===== src/rtl/frame_row_fetch_if.sv =====
// Request, frame_ram read port and bit-plane column bus for frame_row_fetch.
// ovf_out is present only when FRAME_ROW_FETCH_OVF_EN is defined.
interface frame_row_fetch_if #(
   parameter int unsigned NUM_ROWS = 32,
   parameter int unsigned NUM_COLS = 64,
   parameter int unsigned BIT_W    = 8
);
   localparam int unsigned ROW_W   = $clog2(NUM_ROWS / 2);
   localparam int unsigned PLANE_W = $clog2(BIT_W);

   logic                     start_in;
   logic [ROW_W-1:0]         row_in;
   logic [PLANE_W-1:0]       plane_in;
   logic                     ram_en_out;
   logic [15:0]              ram_addr_out;
   logic [23:0]              ram_data_in;
   logic [2:0][NUM_COLS-1:0] col_top_out;
   logic [2:0][NUM_COLS-1:0] col_bot_out;
   logic                     busy_out;
   logic                     done_out;
`ifdef FRAME_ROW_FETCH_OVF_EN
   logic                     ovf_out;
`endif

   modport master (
      input  start_in,
      input  row_in,
      input  plane_in,
      input  ram_data_in,
      output ram_en_out,
      output ram_addr_out,
      output col_top_out,
      output col_bot_out,
      output busy_out,
`ifdef FRAME_ROW_FETCH_OVF_EN
      output ovf_out,
`endif
      output done_out
   );

   modport slave (
      output start_in,
      output row_in,
      output plane_in,
      output ram_data_in,
      input  ram_en_out,
      input  ram_addr_out,
      input  col_top_out,
      input  col_bot_out,
      input  busy_out,
`ifdef FRAME_ROW_FETCH_OVF_EN
      input  ovf_out,
`endif
      input  done_out
   );
endinterface


===== src/rtl/frame_row_fetch.sv =====
// Fetches one top/bottom row pair from frame_ram and slices one bit-plane per colour channel.
// Define FRAME_ROW_FETCH_OVF_EN to add a sticky ovf_out flag for starts ignored while busy.
module frame_row_fetch #(
   parameter int unsigned NUM_ROWS = 32,
   parameter int unsigned NUM_COLS = 64,
   parameter int unsigned BIT_W    = 8
) (
   input logic               clk_in,
   input logic               reset_in,
   frame_row_fetch_if.master bus
);
   localparam int unsigned HALF_ROWS = NUM_ROWS / 2;
   localparam int unsigned ROW_W     = $clog2(HALF_ROWS);
   localparam int unsigned PLANE_W   = $clog2(BIT_W);
   localparam int unsigned COL_W     = $clog2(NUM_COLS);
   localparam int unsigned CNT_W     = $clog2(2 * NUM_COLS + 1);
   localparam logic [CNT_W-1:0] RD_COUNT = CNT_W'(2 * NUM_COLS);
   localparam logic [CNT_W-1:0] CNT_ONE  = CNT_W'(1);

   typedef enum logic [1:0] {StIdle, StFetch, StDrain, StDone} state_t;

   state_t                   state_q;
   logic [CNT_W-1:0]         cnt_q;
   logic [ROW_W-1:0]         row_q;
   logic [PLANE_W-1:0]       plane_q;
   logic [COL_W-1:0]         rd_col_q;
   logic                     rd_half_q;
   logic [COL_W-1:0]         cap_col_q;
   logic                     cap_half_q;
   logic                     cap_v_q;
   logic                     ram_en_q;
   logic [15:0]              ram_addr_q;
   logic                     busy_q;
   logic                     done_q;
   logic [2:0][NUM_COLS-1:0] sh_top_q;
   logic [2:0][NUM_COLS-1:0] sh_bot_q;
   logic [2:0][NUM_COLS-1:0] col_top_q;
   logic [2:0][NUM_COLS-1:0] col_bot_q;

   logic [COL_W-1:0] iss_col;
   logic             iss_half;
   logic [15:0]      iss_addr;
   logic [7:0]       r_ch;
   logic [7:0]       g_ch;
   logic [7:0]       b_ch;

   // Reads alternate top/bottom, so bit 0 of the count selects the half.
   assign iss_col  = cnt_q[COL_W:1];
   assign iss_half = cnt_q[0];
   assign iss_addr = (16'(row_q) + (iss_half ? 16'(HALF_ROWS) : 16'd0)) * 16'(NUM_COLS)
                     + 16'(iss_col);

   assign r_ch = bus.ram_data_in[23:16];
   assign g_ch = bus.ram_data_in[15:8];
   assign b_ch = bus.ram_data_in[7:0];

   always_ff @(posedge clk_in or posedge reset_in) begin
      if (reset_in) begin
         state_q    <= StIdle;
         cnt_q      <= '0;
         row_q      <= '0;
         plane_q    <= '0;
         rd_col_q   <= '0;
         rd_half_q  <= 1'b0;
         ram_en_q   <= 1'b0;
         ram_addr_q <= '0;
         busy_q     <= 1'b0;
         done_q     <= 1'b0;
         col_top_q  <= '0;
         col_bot_q  <= '0;
      end else begin
         done_q <= 1'b0;
         unique case (state_q)
            StIdle: begin
               if (bus.start_in) begin
                  row_q   <= bus.row_in;
                  plane_q <= bus.plane_in;
                  cnt_q   <= '0;
                  busy_q  <= 1'b1;
                  state_q <= StFetch;
               end
            end
            StFetch: begin
               if (cnt_q == RD_COUNT) begin
                  ram_en_q   <= 1'b0;
                  ram_addr_q <= '0;
                  cnt_q      <= '0;
                  state_q    <= StDrain;
               end else begin
                  ram_en_q   <= 1'b1;
                  ram_addr_q <= iss_addr;
                  rd_col_q   <= iss_col;
                  rd_half_q  <= iss_half;
                  cnt_q      <= cnt_q + CNT_ONE;
               end
            end
            StDrain: begin
               cnt_q <= cnt_q + CNT_ONE;
               // Last read lands in the shadow one edge before this publish.
               if (cnt_q == CNT_ONE) begin
                  col_top_q <= sh_top_q;
                  col_bot_q <= sh_bot_q;
                  done_q    <= 1'b1;
                  state_q   <= StDone;
               end
            end
            StDone: begin
               cnt_q   <= '0;
               busy_q  <= 1'b0;
               state_q <= StIdle;
            end
         endcase
      end
   end

   // Read data arrives two edges after its address; the tag rides along one stage behind.
   always_ff @(posedge clk_in or posedge reset_in) begin
      if (reset_in) begin
         cap_v_q    <= 1'b0;
         cap_col_q  <= '0;
         cap_half_q <= 1'b0;
         sh_top_q   <= '0;
         sh_bot_q   <= '0;
      end else begin
         cap_v_q    <= ram_en_q;
         cap_col_q  <= rd_col_q;
         cap_half_q <= rd_half_q;
         if (cap_v_q) begin
            if (cap_half_q) begin
               sh_bot_q[2][cap_col_q] <= r_ch[plane_q];
               sh_bot_q[1][cap_col_q] <= g_ch[plane_q];
               sh_bot_q[0][cap_col_q] <= b_ch[plane_q];
            end else begin
               sh_top_q[2][cap_col_q] <= r_ch[plane_q];
               sh_top_q[1][cap_col_q] <= g_ch[plane_q];
               sh_top_q[0][cap_col_q] <= b_ch[plane_q];
            end
         end
      end
   end

`ifdef FRAME_ROW_FETCH_OVF_EN
   logic ovf_q;

   always_ff @(posedge clk_in or posedge reset_in) begin
      if (reset_in) begin
         ovf_q <= 1'b0;
      end else if (bus.start_in && busy_q) begin
         ovf_q <= 1'b1;
      end
   end

   assign bus.ovf_out = ovf_q;
`endif

   assign bus.ram_en_out   = ram_en_q;
   assign bus.ram_addr_out = ram_addr_q;
   assign bus.col_top_out  = col_top_q;
   assign bus.col_bot_out  = col_bot_q;
   assign bus.busy_out     = busy_q;
   assign bus.done_out     = done_q;
endmodule

===== src/flat_wrapper.sv =====
// flat-port wrapper written by rule: the top's interface ports become plain ports
module frame_row_fetch_flat 
#(
   parameter int unsigned NUM_ROWS = 32,
   parameter int unsigned NUM_COLS = 64,
   parameter int unsigned BIT_W    = 8
)
  (clk_in, reset_in, bus_start_in, bus_row_in, bus_plane_in, bus_ram_data_in, bus_ram_en_out, bus_ram_addr_out, bus_col_top_out, bus_col_bot_out, bus_busy_out, bus_done_out);
  frame_row_fetch_if #(.NUM_ROWS(NUM_ROWS), .NUM_COLS(NUM_COLS), .BIT_W(BIT_W)) bus_i ();
  input logic clk_in;
  input logic reset_in;
  input wire logic [$bits(bus_i.start_in)-1:0] bus_start_in;
  input wire logic [$bits(bus_i.row_in)-1:0] bus_row_in;
  input wire logic [$bits(bus_i.plane_in)-1:0] bus_plane_in;
  input wire logic [$bits(bus_i.ram_data_in)-1:0] bus_ram_data_in;
  output wire logic [$bits(bus_i.ram_en_out)-1:0] bus_ram_en_out;
  output wire logic [$bits(bus_i.ram_addr_out)-1:0] bus_ram_addr_out;
  output wire logic [$bits(bus_i.col_top_out)-1:0] bus_col_top_out;
  output wire logic [$bits(bus_i.col_bot_out)-1:0] bus_col_bot_out;
  output wire logic [$bits(bus_i.busy_out)-1:0] bus_busy_out;
  output wire logic [$bits(bus_i.done_out)-1:0] bus_done_out;
  assign bus_i.start_in = bus_start_in;
  assign bus_i.row_in = bus_row_in;
  assign bus_i.plane_in = bus_plane_in;
  assign bus_i.ram_data_in = bus_ram_data_in;
  assign bus_ram_en_out = bus_i.ram_en_out;
  assign bus_ram_addr_out = bus_i.ram_addr_out;
  assign bus_col_top_out = bus_i.col_top_out;
  assign bus_col_bot_out = bus_i.col_bot_out;
  assign bus_busy_out = bus_i.busy_out;
  assign bus_done_out = bus_i.done_out;
  frame_row_fetch #(.NUM_ROWS(NUM_ROWS), .NUM_COLS(NUM_COLS), .BIT_W(BIT_W)) u_core (.clk_in(clk_in), .reset_in(reset_in), .bus(bus_i));
endmodule

===== config.mk =====
export PLATFORM = ihp-sg13g2
export DESIGN_NAME = frame_row_fetch_flat
export DESIGN_NICKNAME = d
export VERILOG_FILES = /design/src/rtl/frame_row_fetch_if.sv /design/src/rtl/frame_row_fetch.sv /design/src/flat_wrapper.sv
export SDC_FILE = /design/constraint.sdc
export NUM_CORES = 2
export LEC_CHECK = 0
export BUFFER_PORTS_ARGS = -buffer_cell sg13g2_buf_2
export CORE_AREA = 20 20 346 349
export DETAILED_ROUTE_END_ITERATION = 10
export DIE_AREA = 0 0 366 369
export GPL_TIMING_DRIVEN = 0
export PLACE_DENSITY = 0.81
export SLEW_MARGIN = 20
export SYNTH_ARGS = -nofsm -noshare
export SYNTH_HDL_FRONTEND = slang
export SYNTH_SLANG_ARGS = --single-unit
export TNS_END_PERCENT = 100

===== constraint.sdc =====
create_clock -name clk_in -period 20.1 [get_ports clk_in]
set_clock_uncertainty 0.15 [all_clocks]
set_input_delay 4.02 -clock clk_in [delete_from_list [all_inputs] [get_ports clk_in]]
set_output_delay 4.02 -clock clk_in [all_outputs]
set_load 0.02 [all_outputs]

==> results.cfg <==
[run_status]
status = finished with violations
violations = max-fanout violations

[worst_hold_path]
hold_depth = 0
hold_path_class = reg2reg

[cts]
htreeDepth = 4
clock_sinks = 814
ctsLongestPathBuffers = 3
path_clk_slew_ns = 0.02
cts_hold_buffers = 0
cts-root-buf = buf_16
cts_tree = done
cts_resized = 0
numCtsBuffers = 119
clock_latency_ns = 0.35
cts_setup_buffers = 0

[drt]
ant_nets = 0
wl_um = 127000
via_count = 18900
wl_per_cell_um = 45.0
route.detailed.drc = 0
drt-initial-drc-count = 936
via_per_inst = 6.68
first_pass_iters = 4

[timing]
whs_ns = 0.0567
final_max_slew_viol_count = 0
fanout_violations = 1
finalHoldViolCount = 0
min_period_over_period_pct = 28.1
fmax_mhz = 177
tightest_slew_ns = 0.535
slew_headroom_pct = 78.7
setup_viol_count_final = 0
fin_crit_ns = 5.65
rsz0062_at_grt = no

[worst_setup_path]
critPathKind = in2async
cp.depth = 9
crit_fanout = 8
endpoint_kind = asynchronous set/reset pin
path_cells = buf_2 -> inv_1 -> buf_1 -> buf_1 -> buf_1 -> buf_1 -> buf_1 -> buf_1 -> buf_1
slowest_stage = buf_1
crit_required_ns = 20.10
cp.arrival_ns = 5.65
worstRegToRegCells = 10
cp_common_cell = buf_1
worst-path-buf-inv = 9
slowest_delay_ns = 0.29
cp_top_family = buffers and inverters
startpoint_type = input port

[die]
num_tap_cells = 0
dieArea_um2 = 135000
ios = 437
chipWidth_um = 366
die_y_um = 369
fp.coreArea_um2 = 106000
initial_core_util_pct = 56.6
row_count = 86

[placed_design]
place_inst = 2699
place_congestion = 0.564
hpwl_um = 95700
io_buffer_count = 431

[synthesis]
synth_top_area_share_pct = 66.6
synth_area_leader_cell = dfrbpq_1
ys_warn_count = 1
ys_top_cells_by_area = dfrbpq_1 (67%), mux2_1 (24%), buf_16 (3.1%)
netlist_area_um2 = 59900
seq_area_frac_synth_pct = 66.6
synth_ff_type = dfrbpq_1
synthDistinctLibCells = 35
synth-seq-cells = 814
synth.avg_cell_area_um2 = 29.5
synthCells = 2032

[finish]
area_delta_synth_final_pct = 19.2
diodes = 0
fin_cells = 2829
drive_above_1_share_pct = 27.8
fin_nets = 2854

[global_route]
grt_start_max_net_pins = 17
grt-ovfl-total = 0
track_usage_pct = 12.0
grt_pass1_vias = 20800
grt_pass1_wl_um = 182000
antenna_found_initial = 1

[pwr]
p_leak_nw = 2830
power_mw = 4.96
power_density_nw_per_um2 = 69.6
peakVddDrop_uv = 1240

[run]
maxCapViolations = 0
final timing paths:
check	from	to	slack [ns]
setup / recovery	reset_in	u_core.sh_top_q[10]	14.45
hold / removal	u_core.rd_col_q[0]	u_core.cap_col_q[0]	0.06
setup reg to reg	u_core.state_q[0]	u_core.bus.col_top_out[37]	17.77
hold reg to reg	u_core.rd_col_q[0]	u_core.cap_col_q[0]	0.06
max in group clk_in	bus_ram_data_in[2]	u_core.sh_top_q[18]	14.46
min in group asynchronous	reset_in	u_core.sh_bot_q[0]	4.26
layout make-up:
class / count / area, um2
clock inverter: 1 / 7.26
buffer: 167 / 3150
timing repair buffer: 663 / 5590
tie: 5 / 36.3
multi-input combinational: 1033 / 16700
clock buffer: 129 / 5850
fill: 4177 / 34400
sequential: 814 / 39900
inverter: 17 / 94.3
flip-flops by register name, indices dropped and copies added (netlist names), 6 cells and up:
name and flops:
u_core.rd_col_q 6, u_core.sh_top_q 192, u_core.bus.col_top_out 192, u_core.bus.col_bot_out 192
u_core.bus.ram_addr_out 11, u_core.cap_col_q 6, u_core.sh_bot_q 192, u_core.cnt_q 8
layer usage:
| layer | up-vias | GRT usage (%) | wire length, um |
|---|---|---|---|
| Metal5 | - | 0 | 0 |
| Metal4 | 0 | 0.155 | 1660 |
| Metal3 | 212 | 20.1 | 59200 |
| Metal2 | 9335 | 28.6 | 66500 |
| Metal1 | 9342 | - | - |
power by group:
| part | total, mW | internal (mW) | switching, mW |
|---|---|---|---|
| Sequential | 2.59 | 2.50 | 0.0918 |
| Combinational | 0.967 | 0.412 | 0.554 |
| Clock | 1.40 | 0.930 | 0.472 |
stage by stage:
stage	area (um2)	utilization, %	TNS [ns]	setup slack (ns)
after floorplan	59900	-	0	2.08
after global placement	63800	60.3	-1343.05	-2.08
after global routing	71400	67.4	0	14.36
after CTS	71400	67.4	0	14.46
after detailed placement	65500	61.9	0	14.06
final	71400	67.4	0	14.45
cell usage in the layout, fill, tap and decap left out, types with 15 or more instances in the layout:
master / netlist / final
buf_1: 24 / 256
buf_16: 41 / 170
buf_2: 73 / 504
buf_4: 25 / 25
dfrbpq_1: 814 / 814
inv_1: 16 / 16
mux2_1: 780 / 780
nand2_1: 33 / 33
nor2_1: 50 / 50
nor2_2: 73 / 73
o21ai_1: 15 / 15
cells in the mapped netlist, types with 12 or more instances:
library cell and number:
dfrbpq_1 814, o21ai_1 15, or2_1 13, buf_1 24
inv_1 16, nand2_1 33, nor2_1 50, buf_16 41
nand3_1 12, mux2_1 780, buf_2 73, nor2_2 73
buf_4 25
kinds of logic (layout without fill, tap and decap cells):
family / count (synthesis) / after routing / synth area share, %
compound gates: 27 / 27 / 0.460
flops: 814 / 814 / 66.6
xor+xnor: 7 / 7 / 0.170
mux: 786 / 786 / 24.0
simple gates: 213 / 213 / 3.31
buf+inv: 184 / 977 / 5.42
other cells: 1 / 5 / 0.0121
Note: power is estimated with default switching activity, not from simulation.
